==> src/rtl/axi_cmd_sequencer.sv <==
// Command front-end for an AXI master: FIFO-queues client read/write commands, replays them one at a
// time as strobe/address/data pulses, and turns the observed R/B handshake (or a timeout) into a response.
module axi_cmd_sequencer #(
    parameter int DEPTH   = 4,
    parameter int ADDR_W  = 4,
    parameter int DATA_W  = 8,
    parameter int TIMEOUT = 64
) (
    input  logic                       clk,
    input  logic                       rst_n,
    input  logic                       cmd_valid,
    output logic                       cmd_ready,
    input  logic                       cmd_write,
    input  logic [ADDR_W-1:0]          cmd_addr,
    input  logic [DATA_W-1:0]          cmd_wdata,
    output logic                       rsp_valid,
    input  logic                       rsp_ready,
    output logic                       rsp_write,
    output logic [DATA_W-1:0]          rsp_rdata,
    output logic                       rsp_timeout,
    output logic                       read,
    output logic                       write,
    output logic [ADDR_W-1:0]          address_to_read,
    output logic [ADDR_W-1:0]          address_to_write,
    output logic [DATA_W-1:0]          data_to_write,
    input  logic [DATA_W-1:0]          data_being_read,
    input  logic                       mon_r_valid,
    input  logic                       mon_r_ready,
    input  logic                       mon_b_valid,
    input  logic                       mon_b_ready,
    output logic                       busy,
    output logic [$clog2(DEPTH):0]     fifo_count
);
    localparam int PTR_W = $clog2(DEPTH);
    localparam int CNT_W = PTR_W + 1;
    localparam int TO_W  = (TIMEOUT > 1) ? $clog2(TIMEOUT) : 1;

    typedef struct packed {
        logic              write;
        logic [ADDR_W-1:0] addr;
        logic [DATA_W-1:0] wdata;
    } cmd_t;

    typedef enum logic [3:0] {
        IDLE, RD_REQ, RD_ADDR, RD_WAIT, RD_CAP,
        WR_REQ, WR_ADDR, WR_DATA, WR_WAIT, RESP
    } state_t;

    cmd_t              mem_q [DEPTH];
    cmd_t              head;
    logic [PTR_W-1:0]  wptr_q, wptr_d, rptr_q, rptr_d;
    logic [CNT_W-1:0]  count_q, count_d;
    state_t            state_q, state_d;
    logic [TO_W-1:0]   to_cnt_q, to_cnt_d;
    logic [ADDR_W-1:0] cur_addr_q, cur_addr_d;
    logic [DATA_W-1:0] cur_wdata_q, cur_wdata_d;
    logic [ADDR_W-1:0] rd_addr_q, rd_addr_d, wr_addr_q, wr_addr_d;
    logic [DATA_W-1:0] wr_data_q, wr_data_d, rsp_rdata_q, rsp_rdata_d;
    logic              rsp_write_q, rsp_write_d, rsp_timeout_q, rsp_timeout_d;
    logic              push, pop, r_hs, b_hs, to_expired;

    // No pass-through: a full FIFO refuses even when a pop frees a slot this cycle.
    assign cmd_ready  = (count_q != CNT_W'(DEPTH));
    assign push       = cmd_valid && cmd_ready;
    assign pop        = (state_q == IDLE) && (count_q != '0);
    assign head       = mem_q[rptr_q];
    assign r_hs       = mon_r_valid && mon_r_ready;
    assign b_hs       = mon_b_valid && mon_b_ready;
    assign to_expired = (to_cnt_q == TO_W'(TIMEOUT - 1));

    always_comb begin
        wptr_d        = push ? wptr_q + PTR_W'(1) : wptr_q;
        rptr_d        = pop  ? rptr_q + PTR_W'(1) : rptr_q;
        count_d       = count_q;
        if (push && !pop)      count_d = count_q + CNT_W'(1);
        else if (!push && pop) count_d = count_q - CNT_W'(1);
        state_d       = state_q;
        to_cnt_d      = to_cnt_q;
        cur_addr_d    = cur_addr_q;
        cur_wdata_d   = cur_wdata_q;
        rd_addr_d     = rd_addr_q;
        wr_addr_d     = wr_addr_q;
        wr_data_d     = wr_data_q;
        rsp_rdata_d   = rsp_rdata_q;
        rsp_write_d   = rsp_write_q;
        rsp_timeout_d = rsp_timeout_q;
        case (state_q)
            IDLE: if (pop) begin
                cur_addr_d    = head.addr;
                cur_wdata_d   = head.wdata;
                rsp_write_d   = head.write;
                rsp_rdata_d   = '0;
                rsp_timeout_d = 1'b0;
                state_d       = head.write ? WR_REQ : RD_REQ;
            end
            RD_REQ:  state_d = RD_ADDR;
            RD_ADDR: begin
                rd_addr_d = cur_addr_q;
                to_cnt_d  = '0;
                state_d   = RD_WAIT;
            end
            // Handshake is checked before expiry so a same-cycle handshake wins.
            RD_WAIT: begin
                if (r_hs) state_d = RD_CAP;
                else if (to_expired) begin
                    rsp_timeout_d = 1'b1;
                    state_d       = RESP;
                end else to_cnt_d = to_cnt_q + TO_W'(1);
            end
            RD_CAP: begin
                rsp_rdata_d = data_being_read;
                state_d     = RESP;
            end
            WR_REQ:  state_d = WR_ADDR;
            WR_ADDR: begin
                wr_addr_d = cur_addr_q;
                state_d   = WR_DATA;
            end
            WR_DATA: begin
                wr_data_d = cur_wdata_q;
                to_cnt_d  = '0;
                state_d   = WR_WAIT;
            end
            WR_WAIT: begin
                if (b_hs) state_d = RESP;
                else if (to_expired) begin
                    rsp_timeout_d = 1'b1;
                    state_d       = RESP;
                end else to_cnt_d = to_cnt_q + TO_W'(1);
            end
            RESP:    if (rsp_ready) state_d = IDLE;
            default: state_d = IDLE;
        endcase
    end

    // Storage array carries no reset; occupancy is governed by the pointers and count.
    always_ff @(posedge clk) begin
        if (push) mem_q[wptr_q] <= '{write: cmd_write, addr: cmd_addr, wdata: cmd_wdata};
    end

    always_ff @(posedge clk or negedge rst_n) begin
        if (!rst_n) begin
            wptr_q        <= '0;
            rptr_q        <= '0;
            count_q       <= '0;
            state_q       <= IDLE;
            to_cnt_q      <= '0;
            cur_addr_q    <= '0;
            cur_wdata_q   <= '0;
            rd_addr_q     <= '0;
            wr_addr_q     <= '0;
            wr_data_q     <= '0;
            rsp_rdata_q   <= '0;
            rsp_write_q   <= 1'b0;
            rsp_timeout_q <= 1'b0;
        end else begin
            wptr_q        <= wptr_d;
            rptr_q        <= rptr_d;
            count_q       <= count_d;
            state_q       <= state_d;
            to_cnt_q      <= to_cnt_d;
            cur_addr_q    <= cur_addr_d;
            cur_wdata_q   <= cur_wdata_d;
            rd_addr_q     <= rd_addr_d;
            wr_addr_q     <= wr_addr_d;
            wr_data_q     <= wr_data_d;
            rsp_rdata_q   <= rsp_rdata_d;
            rsp_write_q   <= rsp_write_d;
            rsp_timeout_q <= rsp_timeout_d;
        end
    end

    assign read             = (state_q == RD_REQ);
    assign write            = (state_q == WR_REQ);
    assign rsp_valid        = (state_q == RESP);
    assign busy             = (state_q != IDLE);
    assign rsp_write        = rsp_write_q;
    assign rsp_rdata        = rsp_rdata_q;
    assign rsp_timeout      = rsp_timeout_q;
    assign address_to_read  = rd_addr_q;
    assign address_to_write = wr_addr_q;
    assign data_to_write    = wr_data_q;
    assign fifo_count       = count_q;
endmodule

==> config.mk <==
export PLATFORM = ihp-sg13g2
export DESIGN_NAME = axi_cmd_sequencer
export DESIGN_NICKNAME = d
export VERILOG_FILES = /design/src/rtl/axi_cmd_sequencer.sv
export SDC_FILE = /design/constraint.sdc
export NUM_CORES = 1
export LEC_CHECK = 0
export BUFFER_PORTS_ARGS = -buffer_cell sg13g2_buf_2
export CAP_MARGIN = 20
export CORE_MARGIN = 22
export CORE_UTILIZATION = 50
export DETAILED_ROUTE_END_ITERATION = 8
export PLACE_DENSITY_LB_ADDON = 0.15
export SLEW_MARGIN = 20
export SYNTH_ARGS = -nofsm -noshare
export SYNTH_HDL_FRONTEND = slang
export SYNTH_SLANG_ARGS = --single-unit
==> constraint.sdc <==
create_clock -name clk -period 2.7 [get_ports clk]
set_input_delay 0.135 -clock clk [delete_from_list [all_inputs] [get_ports clk]]
set_output_delay 0.135 -clock clk [all_outputs]
set_load 0.1 [all_outputs]
# Word level (Yosys, flattened, before mapping)
# Memories as Yosys holds them, arrays and structs flattened.
# Cells that the tools add are included.
# word_totals
ff_bits	55
mem_bits_rw	52
in_bits	29
output_inout_bits	34
wordCells	77
n_memories	1
# mem_list
name	words	word_bits	read_ports	rd_ports_with_merged_regs	wr	line	text
mem_q	4	13	1	0	1	49	cmd_t mem_q [DEPTH];
# classes
add_sub_neg	5
eq_ne	15
mux	22
reduce_logical	21
# ops
cell	n
case mux 4 bit (10 select lines)	1
2-to-1 mux 4 bit	5
2-to-1 mux 6 bit	3
case mux 6 bit (3 select lines)	1
equality test 4 x 3 -> 1 bit, second input constant	4
case mux 8 bit (2 select lines)	1
2-to-1 mux 3 bit	3
nonzero test 3 bit	3
equality test 4 x 2 -> 1 bit, second input constant	2
equality test 4 bit, second input constant	2
2-to-1 mux 8 bit	1
adder 6 x 1 -> 6 bit, second input constant	1
equality test 6 bit, second input constant	1
logical AND 1 bit	6
2-to-1 mux 1 bit	6
!= test 2 bit, second input constant	3
AND reduction 2 bit	3
adder 2 x 1 -> 2 bit, second input constant	2
equality test 4 x 1 -> 1 bit, second input constant	1
logical NOT 4 bit	1
AND reduction 4 bit	1
nonzero test 2 bit	2
nonzero test 4 bit	1
adder 3 x 1 -> 3 bit, second input constant	1
7 further kinds	8

# Longest topological paths before layout
# Gate-level depths: netlist of the first run.
# logic_depth
ltp_word	6
mapped_depth	8
mapped_depth_nobuf	5

# Worst setup path after synthesis of the first run
# OpenSTA, ideal clock, no wires.
# synth_timing
kind	reg2reg
start	reg state_q[1]
end	reg state_q[3]
setup_time_ns	0.129
arrival_ns	1.439
required_time_ns	2.571
setup_slack_ns	1.132
path_stages_with_launch	7
n_path_buf	1
synth_period_minus_slack_ns	1.568
path_cell_list	dfrbpq_1 > buf_8 > nand2b_1 > nor2b_1 > a21o_1 > nor4_1 > nor3_1
# synth_lines
item	line	text
start: declaration	53	state_t state_q, state_d;
start signal: assignment	160	state_q <= state_d;
equality test 4 bit *	-	
via rsp_valid	16	output logic rsp_valid,
!= test 2 x 1 -> 1 bit (no line)	-	
AND reduction 2 bit (no line)	-	
# Mark *: on every way through the listed nets, which the timed path passes. The rest lies on a longest branch.
# A chain may end at the register's enable or synchronous reset.

# Worst setup path in the final report of the first run
# layout_timing
start	reg state_q[0]
end	reg rptr_q[1]
# layout_between
elab_chain_cells	2
# layout_lines
item	line	text
logical NOT 4 bit	65	assign pop = (state_q == IDLE) && (count_q != '0);
logical AND 1 bit	65	
end signal: assignment	158	rptr_q <= rptr_d;
end: declaration	51	logic [PTR_W-1:0] wptr_q, wptr_d, rptr_q, rptr_d;
# Every way passes these cells.

==> results of run 1 <==
==> power by group <==
part           switching [mW]  internal (mW)
Sequential              0.337           3.18
Combinational            1.29           1.02
Clock                   0.367          0.453
Total                    1.99           4.66
==> area by class of cell <==
type                            instances  area (sq um)  share of cell area (%)
Inverter                               15          81.6                   0.786
Clock buffer                           17           392                    3.77
Tie cell                               52           377                    3.64
Multi-Input combinational cell        214          3190                    30.7
Timing Repair Buffer                  106          1070                    10.3
Clock inverter                          5          27.2                   0.262
Sequential cell                       107          5240                    50.5
==> cells by family after synthesis <==
family | synth area share [%]
muxes | 22.7
xor gates and xnor gates | 1.31
AOI/OAI and AO/OA | 3.79
other | 0.0816
DFF | 58.9
and+or+nand+nor | 8.06
buffers and inverters | 5.10
==> metrics by stage <==
stage	worst slack [ns]	hold WS, ns	total power, mW	utilization, %
CTS	1.11	0.00327	6.69	57.8
global route	1.02	0.0319	6.95	59.0
finish	1.13	0.0491	6.65	59.0
global placement	1.20	0.275	5.82	54.7
detailed placement	1.12	0.281	5.85	54.7
floorplan	1.13	0.232	5.48	-
==> worst reg2reg max path, delay by kind of cell, from the launching register on <==
| family | cells | stage delay [ns] |
|---|---|---|
| AND/OR/NAND/NOR | 3 | 0.63 |
| buffers and inverters | 2 | 0.47 |
| flip-flops | 1 | 0.23 |
| XOR/XNOR | 1 | 0.12 |
==> sequential cells by signal, summed over array words and instances, names as in the netlist <==
| signal | cells |
|---|---|
| address_to_read | 4 |
| address_to_write | 4 |
| cur_addr_q | 4 |
| cur_wdata_q | 8 |
| data_to_write | 8 |
| fifo_count | 3 |
| mem_q | 52 |
| rptr_q | 2 |
| rsp_rdata | 8 |
| rsp_timeout | 1 |
| rsp_write | 1 |
| state_q | 4 |
| to_cnt_q | 6 |
| wptr_q | 2 |
==> final timing paths <==
path / end / slack, ns
worst max register to register: rptr_q[1] / 1.13
max in group asynchronous: to_cnt_q[3] / 1.94
worst min-delay path: fifo_count[1] / 0.05
worst min register to register: to_cnt_q[5] / 0.29
min in group clk: state_q[1] / 0.08
worst max-delay path: rptr_q[1] / 1.13
==> cells in the final DEF, fill, tap and decap left out <==
cell type,netlist,routed
a22oi_1,10,10
nor2b_1,9,9
nor4_1,4,4
mux2_1,84,84
xor2_1,3,3
xnor2_1,5,5
nand2_2,1,1
nand2b_1,8,8
dlygate4sd3_1,0,21
nor3_2,2,2
a21oi_2,1,1
inv_1,15,20
nand3_1,6,6
buf_4,5,1
nand3b_1,2,2
buf_2,9,62
or4_1,2,2
o21ai_1,8,8
dfrbpq_1,107,107
buf_1,4,23
nor3_1,6,6
nor2_2,6,6
nand4_1,5,5
and2_1,3,3
tiehi,1,52
nor2_1,6,6
a21oi_1,10,10
buf_8,8,16
mux4_1,13,13
a21o_1,4,4
or2_1,3,3
nand2_1,13,13
==> layer usage <==
metal   routed length, um  up-vias  global-route usage (%)
Metal5                  0        -                       0
Metal4                119        0                       0
Metal3               6360       29                    9.75
Metal2               7280     1413                    15.1
Metal1                  -     1636                       -
==> repair_timing <==
item | 4_1_cts | 5_1_grt
setup buffers | 0 | 0
hold buffers | 8 | 13
hold endpoints to repair | 8 | 27
==> flow_summary.ini, run 1 <==
[timing]
layout_worst_path_cycle_share_pct = 58.2
max_freq_mhz = 636
hold_viol_final = 0
timing.final.max_slew_violations = 0
rsz_0062_raised_after_global_routing = no
setup-violations-final = 0
period_minus_slack_ns = 1.57
totalNegativeSetupSlack_ns = 0
max_fanout_violation_count = 1
slew-limit-headroom_pct = 82.3
worst-slew-pin-transition_ns = 0.443
fin_worst_skew_ns = 0.00510

[logic_synthesis]
syn_area_sq_mm = 0.00889
ys_seq_area_share_pct = 58.9
dominantRegCellSynth = dfrbpq_1
synth.avg_cell_area_sq_um = 24.5
yosys.area.top_type_share_pct = 58.9
count_of_warnings_emitted_by_yosys = 1
ys_seq_elements = 107
synth_top_cells_by_area = dfrbpq_1, mux2_1, mux4_1
synth_common_cells = dfrbpq_1, mux2_1, inv_1
synthDominantAreaCellType = dfrbpq_1
post-synth-top-count-cell = dfrbpq_1
synth_cell_type_count = 31
post_synth_inst_count = 363

[floorplan]
core.rowCount = 35
initial_utilization_pct = 50.6
design.portCount = 63
fp.dieW_um = 177
total_die_area_sq_mm = 0.0315
core_area_sq_mm = 0.0176
die_h_um = 177
floorplan.tapcells = 0

[setup_path]
critical_path_required_ns = 2.91
crit_path_top_delay_cell = or4_1
path_class = register to register
cpPeakStageDelay_ns = 0.34
rr_startpoint = state_q[0]
cp_dominant_cell_by_count = buf_1
cp_top_family = simple AND/OR/NAND/NOR gates
largest_fanout_on_the_critical_path = 8
crit_arrival_ns = 1.78
setup.worst_path.start = state_q[0]
critPathLaunchType = register
reg2reg_depth = 6
end_kind = register
critical_path.n_buffers_inverters = 2
path_cells = or4_1 > nor2_2 > buf_1 > buf_1 > nand2_1 > xnor2_1
path_depth = 6

[route]
num_vias = 3078
drt_pass1_iterations = 5
number_of_design_rule_violations_left_after_detail_routing = 0
antenna_left = 0
avgRoutedWirePerCell_um = 26.7
postRouteWirelength_um = 13800
dr.first_iter.drc_count = 99
vias_per_cell = 5.97

[power]
powerDensity_mw_per_mm2 = 640
max-vdd-ir-drop_mv = 16.0
leakage_power_nw = 524

[place]
gp_routability_congestion = 0.522
post-dp-hpwl_um = 10600
number_of_instances_in_the_placed_design = 473
instance_area_at_placement_sq_mm = 0.00962
placement.io_buffers = 62

[cells_and_area]
postLayoutCellArea_sq_mm = 0.0104
final_cells = 516
count_of_filler_cells_inserted_in_the_layout = 866
drive_above_1_share_pct = 17.2
layout-area-overhead-vs-synth_pct = 16.8
insertedDiodeCount = 0
finalNetCount = 542

[status]
failing_checks = fanout limit
status = finished, violations left

[clock_network]
number_of_sinks_driven_by_the_clock_tree = 107
clockRootBuffer = buf_4
clk_pin_slew_ns = 0.04
cts-buffers-inserted = 17
number_of_buffers_between_clock_root_and_the_deepest_sink = 2
clock_tree.htree_level_count = 4
post_cts_resized = 0
clock_insertion_delay_at_the_later_pin_of_the_skew_report_ns = 0.34
cts_tree = done

[global_routing]
total_routing_usage_reported_by_global_routing_pct = 6.05
global_route.overflow_total = 0
grt_start_max_net_pins = 17
vias_in_the_first_global_route = 3219
grt_first_pass_wirelength_um = 21400
grt_antenna_before_repair = 0

[hold_path]
hold_class = input pin to asynchronous set/reset pin

[job]
number_of_maximum_capacitance_constraint_violations = 0
Note: power is estimated with default switching activity, not from simulation.
==> inputs of run 2 (changes only) <==
- ABC_AREA: unset -> 1
- clock period: 2.7 -> 1.3 ns (I/O delays scaled with it)
==> run 2 against run 1 <==
Net effect:
- the run still ends with fanout limit unresolved
- sequential power rose by 100%
- non-clock buffer count rose by 35
- hold slack got worse by 0.020 ns
- count of clock-buffer cells in the layout rose by 10
- largest cell class unchanged
- die area rose by 2.0%
- synthesized cell count rose by 55%
- critical path depth fell by 2
- flip-flop and latch count did not move
- synthesized area rose by 2.7%
- sequential share of layout area fell by 2.9 points
- highest routed layer unchanged
==> flow_summary.ini, run 2 <==
[cells_and_area]
count_of_filler_cells_inserted_in_the_layout = 925
layout_common_cells = o21ai_1, dfrbpq_1, nand2_1
insertedDiodeCount = 0
postLayoutCellArea_sq_mm = 0.0110
final_cells = 761
layout-area-overhead-vs-synth_pct = 20.9
max_flop_register = mem_q
most_common_cell_after_layout_fill_and_taps_aside = o21ai_1
finalCoreUtilization_pct = 61.9
largest_reg_flops = 52
drive_above_1_share_pct = 17.9
finalNetCount = 777

[clock_network]
clockRootBuffer = buf_4
cts-buffers-inserted = 17
clock_tree.htree_level_count = 4
number_of_buffers_between_clock_root_and_the_deepest_sink = 2
number_of_sinks_driven_by_the_clock_tree = 107
clk_pin_slew_ns = 0.03
post_cts_resized = 0
clock_insertion_delay_at_the_later_pin_of_the_skew_report_ns = 0.34
cts_tree = done

[logic_synthesis]
ys_seq_elements = 107
count_of_warnings_emitted_by_yosys = 1
ys_seq_area_share_pct = 57.4
syn_area_sq_mm = 0.00913
yosys.area.top_type_share_pct = 57.4
dominant_combinational_cell_family_by_area_after_synthesis = simple AND/OR/NAND/NOR gates
synth_cell_type_count = 26
post_synth_inst_count = 562
synth_top_cells_by_area = dfrbpq_1, o21ai_1, nand2_1
synthesized_area_fraction_occupied_by_ao_oa_aoi_and_oai_cells_pct = 15.3
dominantRegCellSynth = dfrbpq_1
synth_common_cells = o21ai_1, nand2_1, dfrbpq_1
synth.avg_cell_area_sq_um = 16.2
synth_simple_gate_area_share_pct = 16.7
post-synth-top-count-cell = o21ai_1
yosys.area_share.xor_xnor_pct = 0.954
synthMuxAreaShare_pct = 0
synthDominantAreaCellType = dfrbpq_1

[power]
powerDensity_mw_per_mm2 = 1250
max-vdd-ir-drop_mv = 16.9
leakage_power_nw = 490

[timing]
rsz_0062_raised_after_global_routing = no
slew-limit-headroom_pct = 88.3
period_minus_slack_ns = 1.18
max_fanout_violation_count = 1
setup_slack_ns = 0.124
worst-slew-pin-transition_ns = 0.294
setup-violations-final = 0
timing.final.max_slew_violations = 0
max_freq_mhz = 850
layout_worst_path_cycle_share_pct = 90.5
hold_viol_final = 0
fin_worst_skew_ns = 0.00669

[place]
instance_area_at_placement_sq_mm = 0.0101
place_ws_ns = 0.130
placement.io_buffers = 62
number_of_instances_in_the_placed_design = 703
post-dp-hpwl_um = 12400
gp_routability_congestion = 0.477

[global_routing]
grt_start_max_net_pins = 17
grt_antenna_before_repair = 0
global_route.overflow_total = 0
grt_first_pass_wirelength_um = 25500
total_routing_usage_reported_by_global_routing_pct = 6.95
vias_in_the_first_global_route = 4189

[setup_path]
crit_path_top_delay_cell = dfrbpq_1
largest_fanout_on_the_critical_path = 6
path_cells = inv_2 > nor2_1 > and2_1 > buf_2
cpPeakStageDelay_ns = 0.25
setup.worst_path.start = state_q[3]
critPathLaunchType = register
critical_path.reg2reg.endpoint = to_cnt_q[3]
end_kind = output pin
rrSetupSlack_ns = 0.14
critical_path.endpoint = rsp_valid
path_class = register to output pin
rr_startpoint = state_q[3]
crit_arrival_ns = 1.11
critical_path_required_ns = 1.24
reg2reg_depth = 10

[status]
status = finished, violations left
failing_checks = fanout limit

[floorplan]
die_h_um = 179
initial_utilization_pct = 51.2
total_die_area_sq_mm = 0.0321
fp.dieW_um = 179
floorplan.tapcells = 0
core.rowCount = 35
design.portCount = 63
core_area_sq_mm = 0.0178

[route]
number_of_design_rule_violations_left_after_detail_routing = 0
drt_pass1_iterations = 4
vias_per_cell = 5.41
num_vias = 4114
postRouteWirelength_um = 15900
antenna_left = 0
dr.first_iter.drc_count = 114
avgRoutedWirePerCell_um = 20.9

[job]
number_of_maximum_capacitance_constraint_violations = 0

[hold_path]
hold_class = input pin to register
## run 2: changes by cell type after synthesis, moves of 13 or more
cell,previous run,this run
o21ai_1,8,125
nand2_1,13,110
mux2_1,84,0
inv_1,15,66
nor2_1,6,36
a21oi_1,10,28
mux4_1,13,0
## run 2: cell type report
| class | instances | area (sq um) | area share (%) |
|---|---|---|---|
| clock inverter | 5 | 27.2 | 0.247 |
| inverter | 77 | 446 | 4.04 |
| clock buffer | 27 | 464 | 4.21 |
| sequential | 107 | 5250 | 47.5 |
| timing repair buffer | 141 | 1400 | 12.7 |
| tie | 52 | 377 | 3.42 |
| multi-input combinational | 352 | 3070 | 27.8 |
## run 2: worst min path at each step
| stage | end | from | slack, ns | cells after the start |
|---|---|---|---|---|
| after global placement | rsp_rdata[2] | data_being_read[2] | 0.24 | 3 |
| final | state_q[2] | mon_r_valid | 0.03 | 5 |
| after detailed placement | rsp_rdata[1] | data_being_read[1] | 0.25 | 3 |
| after CTS | state_q[2] | mon_r_valid | 0.01 | 5 |
| after global routing | state_q[2] | mon_r_valid | 0.03 | 5 |
| after floorplan | address_to_read[0] | rst_n | 0.16 | 0 |
## run 2: per-layer routing
layer / track usage [%] / vias up / routed length (um)
Metal1: - / 2230 / -
Metal2: 17.2 / 1834 / 8410
Metal3: 11.3 / 50 / 7320
Metal4: 0 / 0 / 187
Metal5: 0 / - / 0
## run 2: critical path: cells and delay by family (launching register included)
kind                   cells  cell delay (ns)
and+or+nand+nor            2             0.24
DFF                        1             0.25
buffers and inverters      2             0.28
## run 2: where the power goes
group / internal, mW / total, mW / switching, mW
Sequential: 6.50 / 7.05 / 0.555
Clock: 1.03 / 1.84 / 0.811
Combinational: 1.37 / 4.87 / 3.50
## run 2: metrics by stage
stage          power, mW  hold slack (ns)  setup TNS [ns]
2_1_floorplan       10.9            0.162          -0.215
3_3_place_gp        11.8            0.244               0
3_5_place_dp        11.9            0.247               0
4_1_cts             13.8           0.0109               0
5_1_grt             14.5           0.0253               0
6_report            13.8           0.0289               0
## run 2: kinds of logic (layout without fill, tap and decap cells)
family / count (synthesis) / after routing
flops: 107 / 107
xor+xnor: 6 / 6
simple gates: 192 / 192
buf+inv: 102 / 250
other cells: 1 / 52
compound gates: 154 / 154
## run 2: timing repair
item	in CTS	in global routing
endpoints found under the setup margin	0	2
hold endpoints to repair	66	0
hold buffers	24	0
setup buffers	0	2
==> inputs of run 3 (changes only) <==
- CORE_MARGIN: 22 -> unset
- PLACE_DENSITY: unset -> 0.8
- PLACE_DENSITY_LB_ADDON: 0.15 -> unset
- SETUP_SLACK_MARGIN: unset -> 0.1
==> run 3 against run 2 <==
Net effect:
- flip-flop and latch count is the same
- critical path depth grew 1
- the flow still finishes with violations (fanout limit)
- count of clock-buffer cells in the layout shrank 2
- sequential power is essentially flat
- global-route usage grew 0.69 points
- final cell count grew 0.66%
- hold slack gained 0.047 ns
==> flow_summary.ini, run 3 (same netlist as run 2, synthesis figures left out) <==
[setup_path]
critical_path_required_ns = 1.51
end_kind = register
path_cells = nand2_1 > inv_2 > nand4_1 > dlygate4sd3_1 > a21oi_1
critical_path.n_buffers_inverters = 2
crit_arrival_ns = 1.40
cpPeakStageDelay_ns = 0.42
rrSetupSlack_ns = 0.12
path_class = register to register
critPathLaunchType = register
crit_path_top_delay_cell = dlygate4sd3_1
largest_fanout_on_the_critical_path = 5
cp_top_family = buffers and inverters

[timing]
period_minus_slack_ns = 1.18
hold_viol_final = 0
slew-limit-headroom_pct = 90.4
worst-slew-pin-transition_ns = 0.241
max_freq_mhz = 845
totalNegativeSetupSlack_ns = 0
rsz_0062_raised_after_global_routing = yes
max_fanout_violation_count = 1
timing.final.max_slew_violations = 0
layout_worst_path_cycle_share_pct = 91.1
setup-violations-final = 0
fin_worst_skew_ns = 0.00963

[hold_path]
hold_class = input pin to register

[route]
number_of_design_rule_violations_left_after_detail_routing = 0
detailroute.wirelength.metal3_um = 7050
antenna_left = 0
postRouteWirelength_um = 16200
vias_per_cell = 5.48
drt_pass1_iterations = 4
dr.first_iter.drc_count = 327
metal2_routed_length_um = 8690
num_vias = 4194
route.metal4.wl_um = 420
avgRoutedWirePerCell_um = 21.1

[floorplan]
floorplan.tapcells = 0
total_die_area_sq_mm = 0.0289
design.portCount = 63
fp.dieW_um = 170
initial_utilization_pct = 51.3
core.rowCount = 35
core_area_sq_mm = 0.0178
die_h_um = 170

[global_routing]
grt_antenna_before_repair = 0
global_route.overflow_total = 0
grt_first_pass_wirelength_um = 25700
grt_start_max_net_pins = 17
total_routing_usage_reported_by_global_routing_pct = 7.64
vias_in_the_first_global_route = 4185

[cells_and_area]
layout_common_cells = o21ai_1, dfrbpq_1, nand2_1
insertedDiodeCount = 0
most_common_cell_after_layout_fill_and_taps_aside = o21ai_1
largest_reg_flops = 52
finalNetCount = 784
max_flop_register = mem_q
layout-area-overhead-vs-synth_pct = 21.7
drive_above_1_share_pct = 19.1
final_cells = 766

[clock_network]
cts-buffers-inserted = 17
clock_insertion_delay_at_the_later_pin_of_the_skew_report_ns = 0.34
cts_tree = done
number_of_buffers_between_clock_root_and_the_deepest_sink = 2
number_of_sinks_driven_by_the_clock_tree = 107
clk_pin_slew_ns = 0.04
clock_tree.htree_level_count = 4
clockRootBuffer = buf_4

[power]
powerDensity_mw_per_mm2 = 1250
max-vdd-ir-drop_mv = 14.5
leakage_power_nw = 486

[job]
number_of_maximum_capacitance_constraint_violations = 0

[place]
gp_routability_congestion = 0.461
post-dp-hpwl_um = 12400
placement.io_buffers = 62
number_of_instances_in_the_placed_design = 698

[status]
failing_checks = fanout limit
status = finished, violations left
run 3: cell count changes in the layout (fill, tap and decap cells not counted), sizes merged:
cell,before,now
buf,144,147
dlygate4sd3,24,26
run 3: through the flow:
stage	total power [mW]	utilization, %	setup slack, ns	hold slack (ns)	cell area [sq um]
after CTS	13.8	61.8	0.112	0.0557	11000
after floorplan	10.9	-	-0.00771	0.162	9680
after global routing	14.6	62.5	0.0621	0.0763	11100
after global placement	11.7	56.6	0.166	0.246	10100
after detailed placement	11.9	56.6	0.0878	0.249	10100
final	13.9	62.5	0.116	0.0759	11100
run 3: worst paths after layout:
path                                      from                  end  depth (start not counted)
min reg2reg                address_to_write[3]  address_to_write[3]                          2
min                                mon_b_valid           state_q[0]                          5
min in group asynchronous                rst_n          to_cnt_q[5]                          2
max                                 state_q[0]           state_q[2]                          5
max reg2reg                         state_q[0]           state_q[2]                          5
max in group asynchronous                rst_n         rsp_rdata[2]                          4
run 3: layout make-up:
type	count	area, sq um
Fill cell	902	6670
Sequential cell	107	5250
Multi-Input combinational cell	352	3070
Timing Repair Buffer	148	1490
Clock buffer	25	450
Inverter	77	448
Tie cell	52	377
Clock inverter	5	27.2
run 3: worst reg2reg max path: cells and delay by family (launching register included):
family                 cells  stage delay [ns]
buffers and inverters      2             0.50
flip-flops                 1             0.24
AND/OR/NAND/NOR            2             0.25
AO/OA/AOI/OAI              1             0.08
run 3: per-layer routing:
| metal | GRT usage, % | vias up | share of wire [%] |
|---|---|---|---|
| Metal5 | 0 | - | 0.068 |
| Metal4 | 0.0473 | 3 | 2.6 |
| Metal3 | 11.9 | 82 | 44 |
| Metal2 | 19.5 | 1868 | 54 |
| Metal1 | - | 2241 | - |
run 3: report_power, final:
| part | internal, mW | switching, mW |
|---|---|---|
| combinational | 1.42 | 3.57 |
| clock | 1.01 | 0.788 |
| sequential | 6.50 | 0.580 |
run 3: what timing repair did:
| item | in CTS | in global routing |
|---|---|---|
| endpoints found under the hold margin | 66 | 0 |
| setup buffers | 2 | 10 |
| hold buffers | 26 | 0 |
| pin swaps | 0 | 4 |
| endpoints found under the setup margin | 9 | 53 |
| resized for setup | 1 | 9 |
